==> src/rtl/expr_vector_sequencer.sv <==
// expr_vector_sequencer: drives LFSR-derived operands into an expression
// instance, samples its 90-bit result after a settle time and folds each
// sample into a 32-bit rotating-XOR signature.
module expr_vector_sequencer #(
  parameter logic [59:0] SEED       = 60'h0_0000_0000_0001,
  parameter int unsigned SETTLE_CYC = 0,
  parameter logic [31:0] SIG_INIT   = 32'h0
) (
  input  logic        clk,
  input  logic        rst,
  input  logic        start,
  input  logic        abort,
  input  logic        seed_load,
  input  logic [59:0] seed_in,
  input  logic [15:0] num_vec,
  input  logic [89:0] y_in,
  output logic [3:0]  a0,
  output logic [4:0]  a1,
  output logic [5:0]  a2,
  output logic [3:0]  a3,
  output logic [4:0]  a4,
  output logic [5:0]  a5,
  output logic [3:0]  b0,
  output logic [4:0]  b1,
  output logic [5:0]  b2,
  output logic [3:0]  b3,
  output logic [4:0]  b4,
  output logic [5:0]  b5,
  output logic        busy,
  output logic        done,
  output logic [15:0] vec_count,
  output logic [31:0] signature
);

  localparam logic [3:0] SettleInit = 4'(SETTLE_CYC);

  typedef enum logic [1:0] {StIdle, StSettle, StCapture, StDone} state_e;

  state_e      state_q, state_d;
  logic [59:0] lfsr_q;
  logic [31:0] sig_q;
  logic [15:0] cnt_q;
  logic [15:0] num_q;
  logic [3:0]  settle_q;
  logic [31:0] fold;
  logic        last_vec;

  assign fold     = y_in[31:0] ^ y_in[63:32] ^ {6'b0, y_in[89:64]};
  assign last_vec = (cnt_q + 16'd1) == num_q;

  // State register; reset dominates every other input.
  always_ff @(posedge clk) begin
    if (rst) begin
      state_q <= StIdle;
    end else begin
      state_q <= state_d;
    end
  end

  // Next-state logic.
  always_comb begin
    state_d = state_q;
    unique case (state_q)
      StIdle: begin
        if (start) state_d = (num_vec == '0) ? StDone : StSettle;
      end
      StSettle: begin
        if (abort) begin
          state_d = StIdle;
        end else if (settle_q == '0) begin
          state_d = StCapture;
        end
      end
      StCapture: begin
        if (abort) begin
          state_d = StIdle;
        end else if (last_vec) begin
          state_d = StDone;
        end else begin
          state_d = StSettle;
        end
      end
      StDone:  state_d = StIdle;
      default: state_d = StIdle;
    endcase
  end

  // Outputs decoded from the registered state only, so they are glitch-free.
  always_comb begin
    busy = 1'b0;
    done = 1'b0;
    unique case (state_q)
      StSettle, StCapture: busy = 1'b1;
      StDone:              done = 1'b1;
      default:             ;
    endcase
  end

  // Datapath: LFSR, signature, vector counter and settle timer.
  // An abort coinciding with CAPTURE suppresses the fold, count and LFSR step.
  always_ff @(posedge clk) begin
    if (rst) begin
      lfsr_q   <= SEED;
      sig_q    <= '0;
      cnt_q    <= '0;
      num_q    <= '0;
      settle_q <= '0;
    end else begin
      unique case (state_q)
        StIdle: begin
          // Seed first so a simultaneous start runs from the new seed;
          // all-zero would lock the LFSR, so it maps to 1.
          if (seed_load) lfsr_q <= (seed_in == '0) ? 60'h1 : seed_in;
          if (start) begin
            num_q    <= num_vec;
            cnt_q    <= '0;
            sig_q    <= SIG_INIT;
            settle_q <= SettleInit;
          end
        end
        StSettle: begin
          if (settle_q != '0) settle_q <= settle_q - 4'd1;
        end
        StCapture: begin
          if (!abort) begin
            sig_q    <= {sig_q[30:0], sig_q[31]} ^ fold;
            cnt_q    <= cnt_q + 16'd1;
            lfsr_q   <= {lfsr_q[58:0], lfsr_q[59] ^ lfsr_q[58]};
            settle_q <= SettleInit;
          end
        end
        default: ;
      endcase
    end
  end

  assign vec_count = cnt_q;
  assign signature = sig_q;

  assign a0 = lfsr_q[3:0];
  assign a1 = lfsr_q[8:4];
  assign a2 = lfsr_q[14:9];
  assign a3 = lfsr_q[18:15];
  assign a4 = lfsr_q[23:19];
  assign a5 = lfsr_q[29:24];
  assign b0 = lfsr_q[33:30];
  assign b1 = lfsr_q[38:34];
  assign b2 = lfsr_q[44:39];
  assign b3 = lfsr_q[48:45];
  assign b4 = lfsr_q[53:49];
  assign b5 = lfsr_q[59:54];

endmodule
==> config.mk <==
export PLATFORM = ihp-sg13g2
export DESIGN_NAME = expr_vector_sequencer
export DESIGN_NICKNAME = d
export VERILOG_FILES = /design/src/rtl/expr_vector_sequencer.sv
export SDC_FILE = /design/constraint.sdc
export NUM_CORES = 1
export LEC_CHECK = 0
export BUFFER_PORTS_ARGS = -buffer_cell sg13g2_buf_2
export CORE_AREA = 20 20 166 205
export DETAILED_ROUTE_END_ITERATION = 10
export DIE_AREA = 0 0 186 225
export MAX_ROUTING_LAYER = Metal4
export PLACE_DENSITY = 0.82
export SYNTH_ARGS = -nofsm -noshare
export SYNTH_HDL_FRONTEND = slang
export SYNTH_SLANG_ARGS = --single-unit
==> constraint.sdc <==
create_clock -name clk -period 1.9 [get_ports clk]
set_input_delay 0.095 -clock clk [delete_from_list [all_inputs] [get_ports clk]]
set_output_delay 0.095 -clock clk [all_outputs]
set_load 0.02 [all_outputs]
==> impl_metrics.env, run 1 <==
export IMPL_status="finished with violations"
export IMPL_failed_checks="max-fanout violations"
export IMPL_busiest_layer="Metal2"
export IMPL_drv_fanout=1
export IMPL_synth_cells=914
export IMPL_ys_types=31
export IMPL_setup_tns_ns=0
export IMPL_power_density_nw_per_um2=443.4
export IMPL_worst_ir_drop_vdd_uv=11290
export IMPL_synth_ff_type="dfrbpq_1"
export IMPL_rsz0062_at_grt="false"
export IMPL_netlist_top_cells_area="dfrbpq_1, a21oi_1, xnor2_1"
export IMPL_vias=8035
export IMPL_ff_latch_area_sq_um=6369
export IMPL_grt_pass1_vias=7960
export IMPL_cts_num_sinks=130
export IMPL_fin_ws_ns=0.1797
export IMPL_cp_slowest_cell="nand4_1"
export IMPL_fmax_ghz=0.5813
export IMPL_tightest_slew_ns=0.3936
export IMPL_setup_violations_final=0
export IMPL_grt_use_metal3_pct=16.51
export IMPL_holdWs_ns=0.02004
export IMPL_root_buffer="buf_8"
export IMPL_portBuffers=280
export IMPL_crit_start="vec_count[4]$_SDFFE_PP0P_"
export IMPL_rr_startpoint="vec_count[4]$_SDFFE_PP0P_"
export IMPL_drv_slew=0
export IMPL_netlist_area_sq_um=13820
export IMPL_overflow=0
export IMPL_ys_ff_latch=130
export IMPL_taps=0
export IMPL_path_class="flop to flop"
export IMPL_drt_iter0_markers=477
export IMPL_routed_wl_mm=36.86
export IMPL_period_needed_ns=1.720
export IMPL_grt_usage_pct=15.93
export IMPL_yosysWarnings=1
export IMPL_initial_core_util_pct=52.37
export IMPL_synth_top_area_share_pct=46.09
export IMPL_path_buf_inv=1
export IMPL_area_growth_pct=41.94
export IMPL_clock_latency_ns=0.37
export IMPL_metal4_usage_pct=0.3262
export IMPL_dr_pass1_iters=5
export IMPL_crit_required_ns=2.15
export IMPL_timing_clock_skew_ns=0.01818
export IMPL_hp_start="seed_in[13]"
export IMPL_cts_max_level=5
export IMPL_cpPeakStageDelay_ns=0.32
export IMPL_dp_slack_ns=0.2414
export IMPL_cts_tree="built"
export IMPL_finalHoldViolCount=0
export IMPL_place_gp_congestion=0.7367
export IMPL_clk_pin_slew_ns=0.02
export IMPL_avgSynthCellArea_sq_um=15.12
export IMPL_cts_resized=0
export IMPL_multiInputGateArea_sq_um=6748
export IMPL_fin_nets=1610
export IMPL_hp_class="primary input to flop"
export IMPL_metal2_usage_pct=30.81
export IMPL_antenna_left=0
export IMPL_path_max_fanout=8
export IMPL_drive_gt1_share_pct=23.14
export IMPL_clock_path_buffers=3
export IMPL_end_kind="flop"
export IMPL_drv_cap=0
export IMPL_cp_top_family="simple AND/OR/NAND/NOR gates"
export IMPL_cp_cell_sequence="nand4_1 > buf_1 > nor4_2 > xor2_1 > a21oi_1 > a221oi_1 > a21o_1"
export IMPL_wire_per_inst_um=25.61
export IMPL_fin_crit_sh_pct=90.54
export IMPL_drc_errors=0
export IMPL_critPathLaunchType="flop"
export IMPL_synth_seq_area_share_pct=46.09
export IMPL_rows=48
export IMPL_slew_headroom_pct=84.30
export IMPL_diodes=0
export IMPL_grt_pass1_wl_mm=55.63
export IMPL_avgViaCountPerCell=5.584
export IMPL_power_leakage_nw=565.5
export IMPL_grt_antenna_before_repair=0
export IMPL_die_area_sq_um=41850
export IMPL_yosysTopAreaCell="dfrbpq_1"
export IMPL_final_util_pct=74.33
export IMPL_die_h_um=225
export IMPL_coreArea_sq_um=26390
export IMPL_hpwlAfterDp_mm=28.98
export IMPL_cts_setup_buffers=0
export IMPL_ios=281
export IMPL_cp_data_arrival_time_ns=1.97
export IMPL_die_w_um=186
export IMPL_grt_max_degree=17
export IMPL_cts_buffers=49
export IMPL_total_power_mw=8.698
export IMPL_fillers=1185
-- stage by stage --
| stage | std cells | instance area, sq um |
|---|---|---|
| after detailed placement | 1340 | 17310 |
| final | 1439 | 19610 |
| after floorplan | 1043 | 14750 |
| after global placement | 1340 | 17310 |
| after CTS | 1438 | 19600 |
| after global routing | 1439 | 19610 |
-- worst register-to-register path, stage by stage (launching register included) --
cell	delay [ns]
dfrbpq_1	0.26
nand4_1	0.32
buf_1	0.18
nor4_2	0.28
xor2_1	0.17
a21oi_1	0.08
a221oi_1	0.18
a21o_1	0.14
-- cell usage after synthesis, types with 7 or more instances --
master / number
nor3_1: 8
nand4_1: 11
nor2_1: 114
inv_1: 7
nor4_1: 30
o21ai_1: 21
nand2b_1: 9
nand3b_1: 9
xor2_1: 38
xnor2_1: 79
a21oi_1: 157
dfrbpq_1: 130
nand3_1: 9
a22oi_1: 35
buf_1: 62
nand2_1: 157
-- timing repair --
item | CTS | global route
endpoints found under the hold margin | 49 | 1
hold buffers | 47 | 1
setup endpoints to repair | 0 | 0
-- cells in the final DEF (no fill, tap or decap) --
cell type and n:
dfrbpq_1 130, or3_1 1, o21ai_1 21, buf_1 90, a22oi_1 35, nand3b_1 9, nand3_1 9, nor2b_1 5
and4_1 1, nor2_2 1, nor3_1 8, dlygate4sd3_1 48, buf_8 33, inv_1 9, nand4_1 11, nand2b_1 9
buf_2 281, and2_1 3, mux2_1 1, buf_16 16, a21oi_1 157, nor2_1 114, a221oi_1 3, or4_1 1
tiehi 130, nand2_1 157, xor2_1 38, xnor2_1 79, or2_1 2, a21o_1 5, nor4_1 30, buf_4 1
nor4_2 1
-- layer usage --
layer | part of all wire [%] | wire length (um)
Metal2 | 54 | 19930
Metal3 | 42 | 15300
Metal4 | 4.4 | 1627
Metal5 | 0 | 0
-- final cells by class --
| cell class | count | share of cell area, % |
|---|---|---|
| tie | 130 | 4.810 |
| multi-input combinational | 701 | 34.40 |
| clock buffer | 49 | 7.669 |
| timing repair buffer | 420 | 20.40 |
| inverter | 7 | 0.1943 |
| clock inverter | 2 | 0.05550 |
| sequential | 130 | 32.47 |
-- kinds of logic after synthesis --
logic type / after synthesis / share of synthesized area (%)
other cells: 1 / 0.05253
xor+xnor: 117 / 12.29
compound gates: 221 / 15.21
mux: 1 / 0.1313
buf+inv: 82 / 5.029
simple gates: 362 / 21.19
flops: 130 / 46.09
-- state kept, by name (all words and copies together) (netlist names) --
signal and flops:
settle_q 4, signature 32, vec_count 16, num_q 16
state_q 2, lfsr_q 60
-- path summary, 6_finish.rpt --
kind	endpoint	slack, ns	cells after the start
setup / recovery	state_q[1]$_SDFFE_PP0P_	0.18	7
hold / removal	lfsr_q[13]$_SDFFE_PP0P_	0.02	5
setup reg to reg	state_q[1]$_SDFFE_PP0P_	0.18	7
hold reg to reg	settle_q[3]$_SDFFE_PP0P_	0.28	2
-- where the power goes --
group / internal (mW) / total [mW] / switching, mW
registers: 3.94 / 4.04 / 0.0981
logic: 0.492 / 1.15 / 0.661
clock network: 2.49 / 3.50 / 1.01
Note: power is estimated with default switching activity, not from simulation.
==> run 2: changes to the inputs <==
CELL_PAD_IN_SITES_DETAIL_PLACEMENT = 1   (was not set)
CELL_PAD_IN_SITES_GLOBAL_PLACEMENT = 1   (was not set)
CORE_AREA = 20 20 188 232   (was 20 20 166 205)
DIE_AREA = 0 0 208 252   (was 0 0 186 225)
PLACE_DENSITY = not set   (was 0.82)
PLACE_DENSITY_LB_ADDON = 0.1   (was not set)
==> run 2 against run 1 <==
  * Clock power hardly changed
  * Wire length increased by 7.3%
  * Combinational power is essentially flat
  * Highest routed layer unchanged
  * Critical path type unchanged
  * Sequential cell count did not move
  * The run still ends with max-fanout violations unresolved
  * Non-clock buffer count is 12 higher
  * First-iteration DRC count down 36%
  * Global-route usage decreased by 2.2 points
==> impl_metrics.env, run 2 (same netlist as run 1, synthesis figures left out) <==
export IMPL_ios=281
export IMPL_period_needed_ns=1.702
export IMPL_path_max_fanout=7
export IMPL_critPathLaunchType="flop"
export IMPL_mostFrequentLayoutCells="buf_2, nand2_1, a21oi_1, dfrbpq_1, tiehi"
export IMPL_placedInstanceArea_sq_um=17310
export IMPL_vias=7767
export IMPL_final_common_cell="buf_2"
export IMPL_fin_crit_sh_pct=89.59
export IMPL_coreArea_sq_um=34830
export IMPL_finalInstanceArea_sq_um=19800
export IMPL_taps=0
export IMPL_rows=55
export IMPL_grt_antenna_before_repair=0
export IMPL_slew_headroom_pct=81.78
export IMPL_rsz0062_at_grt="false"
export IMPL_drive_gt1_share_pct=22.88
export IMPL_multiInputGateArea_sq_um=6748
export IMPL_finalHoldViolCount=0
export IMPL_hold_buffers=60
export IMPL_cts_max_level=5
export IMPL_cts_resized=0
export IMPL_root_buffer="buf_8"
export IMPL_grt_pass1_wl_mm=59.90
export IMPL_power_density_nw_per_um2=440.6
export IMPL_failed_checks="max-fanout violations"
export IMPL_timing_clock_skew_ns=0.007093
export IMPL_fin_ws_ns=0.1978
export IMPL_path_class="flop to flop"
export IMPL_routed_wl_mm=39.56
export IMPL_die_w_um=208
export IMPL_end_kind="flop"
export IMPL_antenna_left=0
export IMPL_grt_max_degree=17
export IMPL_power_leakage_nw=924.2
export IMPL_ff_latch_area_sq_um=6369
export IMPL_setup_violations_final=0
export IMPL_initial_core_util_pct=39.68
export IMPL_largest_reg_flops=60
export IMPL_clk_pin_slew_ns=0.03
export IMPL_regMostFlops="lfsr_q"
export IMPL_grt_pass1_vias=8339
export IMPL_grt_usage_pct=13.72
export IMPL_wire_per_inst_um=27.26
export IMPL_cts_tree="built"
export IMPL_area_growth_pct=43.30
export IMPL_place_gp_congestion=0.7118
export IMPL_fin_nets=1622
export IMPL_dp_slack_ns=0.2266
export IMPL_cts_num_sinks=130
export IMPL_die_h_um=252
export IMPL_crit_required_ns=2.16
export IMPL_status="finished with violations"
export IMPL_worst_ir_drop_vdd_uv=5743
export IMPL_drv_slew=0
export IMPL_drv_cap=0
export IMPL_clock_path_buffers=3
export IMPL_fmax_ghz=0.5875
export IMPL_hp_class="primary input to flop"
export IMPL_overflow=0
export IMPL_avgViaCountPerCell=5.353
export IMPL_drc_errors=0
export IMPL_cts_setup_buffers=0
export IMPL_setup_tns_ns=0
export IMPL_tightest_slew_ns=0.4568
export IMPL_portBuffers=280
export IMPL_cp_data_arrival_time_ns=1.96
export IMPL_diodes=0
export IMPL_cts_buffers=49
export IMPL_die_area_sq_um=52420
export IMPL_hpwlAfterDp_mm=31.41
export IMPL_clock_latency_ns=0.37
export IMPL_drv_fanout=1
export IMPL_fillers=2422
export IMPL_dr_pass1_iters=4
export IMPL_drt_iter0_markers=306
run 2: where the power goes:
part,internal [mW],switching [mW]
clock,2.49,1.02
combinational,0.503,0.665
sequential,3.94,0.0973
run 2: worst paths after layout:
| path | from | to | slack (ns) | cells past startpoint |
|---|---|---|---|---|
| worst max-delay path | vec_count[5]$_SDFFE_PP0P_ | state_q[1]$_SDFFE_PP0P_ | 0.20 | 7 |
| worst min-delay path | seed_in[28] | lfsr_q[28]$_SDFFE_PP0P_ | 0.01 | 5 |
| worst max register to register | vec_count[5]$_SDFFE_PP0P_ | state_q[1]$_SDFFE_PP0P_ | 0.20 | 7 |
| worst min register to register | settle_q[3]$_SDFFE_PP0P_ | settle_q[3]$_SDFFE_PP0P_ | 0.28 | 2 |
run 2: layout make-up:
class,count,share of cell area (%)
tie cells,130,4.765
inverters,7,0.1924
multi-input cells,701,34.08
repair buffers,432,21.16
clock inverters,2,0.05498
flip-flops and latches,130,32.16
clock buffers,49,7.596
run 2: through the flow:
step	total power [mW]	hold WS [ns]	util, %	std cells
6_report	8.725	0.01470	56.86	1451
5_1_grt	9.046	0.006256	56.86	1451
4_1_cts	8.765	0.0007510	56.86	1451
3_5_place_dp	5.154	0.2691	49.70	1340
3_3_place_gp	5.136	0.2674	49.70	1340
2_1_floorplan	4.682	0.2008	-	1043
run 2: critical path: stages (launching register included):
cell and delay (ns):
dfrbpq_1 0.25, nand4_1 0.28, buf_1 0.17, nor4_2 0.29
xor2_1 0.18, a21oi_1 0.08, a221oi_1 0.19, a21o_1 0.14
run 2: per-layer routing:
layer,global-route usage (%),wire [um]
Metal5,-,0
Metal4,0.04119,590
Metal3,14.73,16510
Metal2,26.14,22460
==> run 3: changes to the inputs <==
--- a/config.mk
+++ b/config.mk
@@ -8,2 +8,3 @@
 export BUFFER_PORTS_ARGS = -buffer_cell sg13g2_buf_2
+export CAP_MARGIN = 40
 export CELL_PAD_IN_SITES_DETAIL_PLACEMENT = 1
@@ -15,2 +16,3 @@
 export PLACE_DENSITY_LB_ADDON = 0.1
+export REMOVE_ABC_BUFFERS = 1
 export SYNTH_ARGS = -nofsm -noshare
--- a/constraint.sdc
+++ b/constraint.sdc
@@ -3,2 +3,2 @@
 set_output_delay 0.095 -clock clk [all_outputs]
-set_load 0.02 [all_outputs]
+set_load 0.01 [all_outputs]
==> run 3 against run 2 <==
  * The run still ends with max-fanout violations unresolved
  * Clock power about the same
  * Worst setup slack improved by 0.0030 ns
  * Sequential share of layout area fell by 0.24 points
  * Die area unchanged
  * Clock skew rose by 0.0050 ns
  * Wire length rose by 3.3%
  * Total power fell by 0.28%
==> impl_metrics.env, run 3 (same netlist as run 1, synthesis figures left out) <==
export IMPL_grt_max_degree=17
export IMPL_drc_errors=0
export IMPL_drv_fanout=1
export IMPL_cts_max_level=5
export IMPL_avgViaCountPerCell=5.406
export IMPL_die_area_sq_um=52420
export IMPL_drive_gt1_share_pct=22.96
export IMPL_portBuffers=280
export IMPL_grt_usage_pct=14.41
export IMPL_slew_headroom_pct=82.48
export IMPL_root_buffer="buf_8"
export IMPL_dr_pass1_iters=4
export IMPL_diodes=0
export IMPL_power_leakage_nw=915.0
export IMPL_dr_wl_metal3_mm=17.57
export IMPL_regMostFlops="lfsr_q"
export IMPL_grt_pass1_vias=8657
export IMPL_drt_iter0_markers=394
export IMPL_largest_reg_flops=60
export IMPL_finalHoldViolCount=0
export IMPL_final_util_pct=57.29
export IMPL_initial_core_util_pct=39.68
export IMPL_power_density_nw_per_um2=436.1
export IMPL_coreArea_sq_um=34830
export IMPL_drv_cap=0
export IMPL_worst_ir_drop_vdd_uv=15070
export IMPL_final_common_cell="buf_2"
export IMPL_fin_nets=1630
export IMPL_clock_latency_ns=0.38
export IMPL_cts_tree="built"
export IMPL_tightest_slew_ns=0.4393
export IMPL_clk_pin_slew_ns=0.03
export IMPL_total_power_mw=8.701
export IMPL_taps=0
export IMPL_cts_buffers=49
export IMPL_rows=55
export IMPL_critPathLaunchType="flop"
export IMPL_cp_data_arrival_time_ns=1.95
export IMPL_setup_violations_final=0
export IMPL_fin_crit_sh_pct=89.43
export IMPL_route_metal4_wl_um=774
export IMPL_routed_wl_mm=40.85
export IMPL_timing_clock_skew_ns=0.01210
export IMPL_status="finished with violations"
export IMPL_vias=7887
export IMPL_antenna_left=0
export IMPL_die_h_um=252
export IMPL_path_class="flop to flop"
export IMPL_rsz0062_at_grt="false"
export IMPL_cts_setup_buffers=0
export IMPL_grt_antenna_before_repair=0
export IMPL_fin_ws_ns=0.2008
export IMPL_drv_slew=0
export IMPL_area_growth_pct=44.39
export IMPL_hpwlAfterDp_mm=31.92
export IMPL_cts_num_sinks=130
export IMPL_period_needed_ns=1.699
export IMPL_ios=281
export IMPL_grt_pass1_wl_mm=62.05
export IMPL_mostFrequentLayoutCells="buf_2, nand2_1, a21oi_1, dfrbpq_1, tiehi"
export IMPL_dp_slack_ns=0.2515
export IMPL_end_kind="flop"
export IMPL_failed_checks="max-fanout violations"
export IMPL_wl_metal2_mm=22.50
export IMPL_overflow=0
export IMPL_crit_required_ns=2.15
export IMPL_instances_no_fill=1459
export IMPL_hp_class="primary input to flop"
export IMPL_fmax_ghz=0.5885
export IMPL_dp_cells=1339
export IMPL_place_gp_congestion=0.7450
export IMPL_path_max_fanout=7
export IMPL_die_w_um=208
export IMPL_clock_path_buffers=3
export IMPL_wire_per_inst_um=28.00
## run 3: path summary, 6_finish.rpt
kind,from,end,slack (ns),depth (start not counted)
max,vec_count[5]$_SDFFE_PP0P_,state_q[1]$_SDFFE_PP0P_,0.20,7
min,seed_in[38],lfsr_q[38]$_SDFFE_PP0P_,0.02,5
max reg2reg,vec_count[5]$_SDFFE_PP0P_,state_q[1]$_SDFFE_PP0P_,0.20,7
min reg2reg,settle_q[3]$_SDFFE_PP0P_,settle_q[3]$_SDFFE_PP0P_,0.28,2
## run 3: worst max-delay path: stages, from the launching register on
cell	delay (ns)
dfrbpq_1	0.26
nand4_1	0.25
buf_1	0.18
nor4_2	0.32
xor2_1	0.19
a21oi_1	0.09
a221oi_1	0.16
a21o_1	0.13
## run 3: power by group
group	switching, mW	internal, mW	total, mW
clock	1.03	2.50	3.53
combinational	0.612	0.514	1.13
sequential	0.102	3.94	4.05
total	1.75	6.95	8.70
## run 3: final cells by class
type / instances / area (sq um)
tie cells: 130 / 943.5
inverters: 7 / 38.10
fillers: 2437 / 14870
flip-flops and latches: 130 / 6369
clock buffers: 49 / 1504
clock inverters: 2 / 10.89
multi-input cells: 701 / 6748
repair buffers: 440 / 4340
## run 3: timing repair
item / in CTS / in global routing
gates resized for setup: 0 / 0
hold buffers: 69 / 0
endpoints found under the hold margin: 70 / 0
setup endpoints to repair: 0 / 0
## run 3: layer usage
metal | part of all wire [%] | vias to the layer above | global-route usage, %
Metal5 | 0 | - | -
Metal4 | 1.9 | 0 | 0.2966
Metal3 | 43 | 111 | 16.27
Metal2 | 55 | 3621 | 26.22
Metal1 | - | 4155 | -
## run 3: through the flow
stage / hold WS [ns] / TNS (ns) / area [sq um]
detailed placement: 0.2796 / 0 / 17310
floorplan: 0.1477 / -97.97 / 14100
CTS: 0.006017 / 0 / 19950
global route: 0.01678 / 0 / 19950
finish: 0.02037 / 0 / 19950
global placement: 0.2750 / 0 / 17310
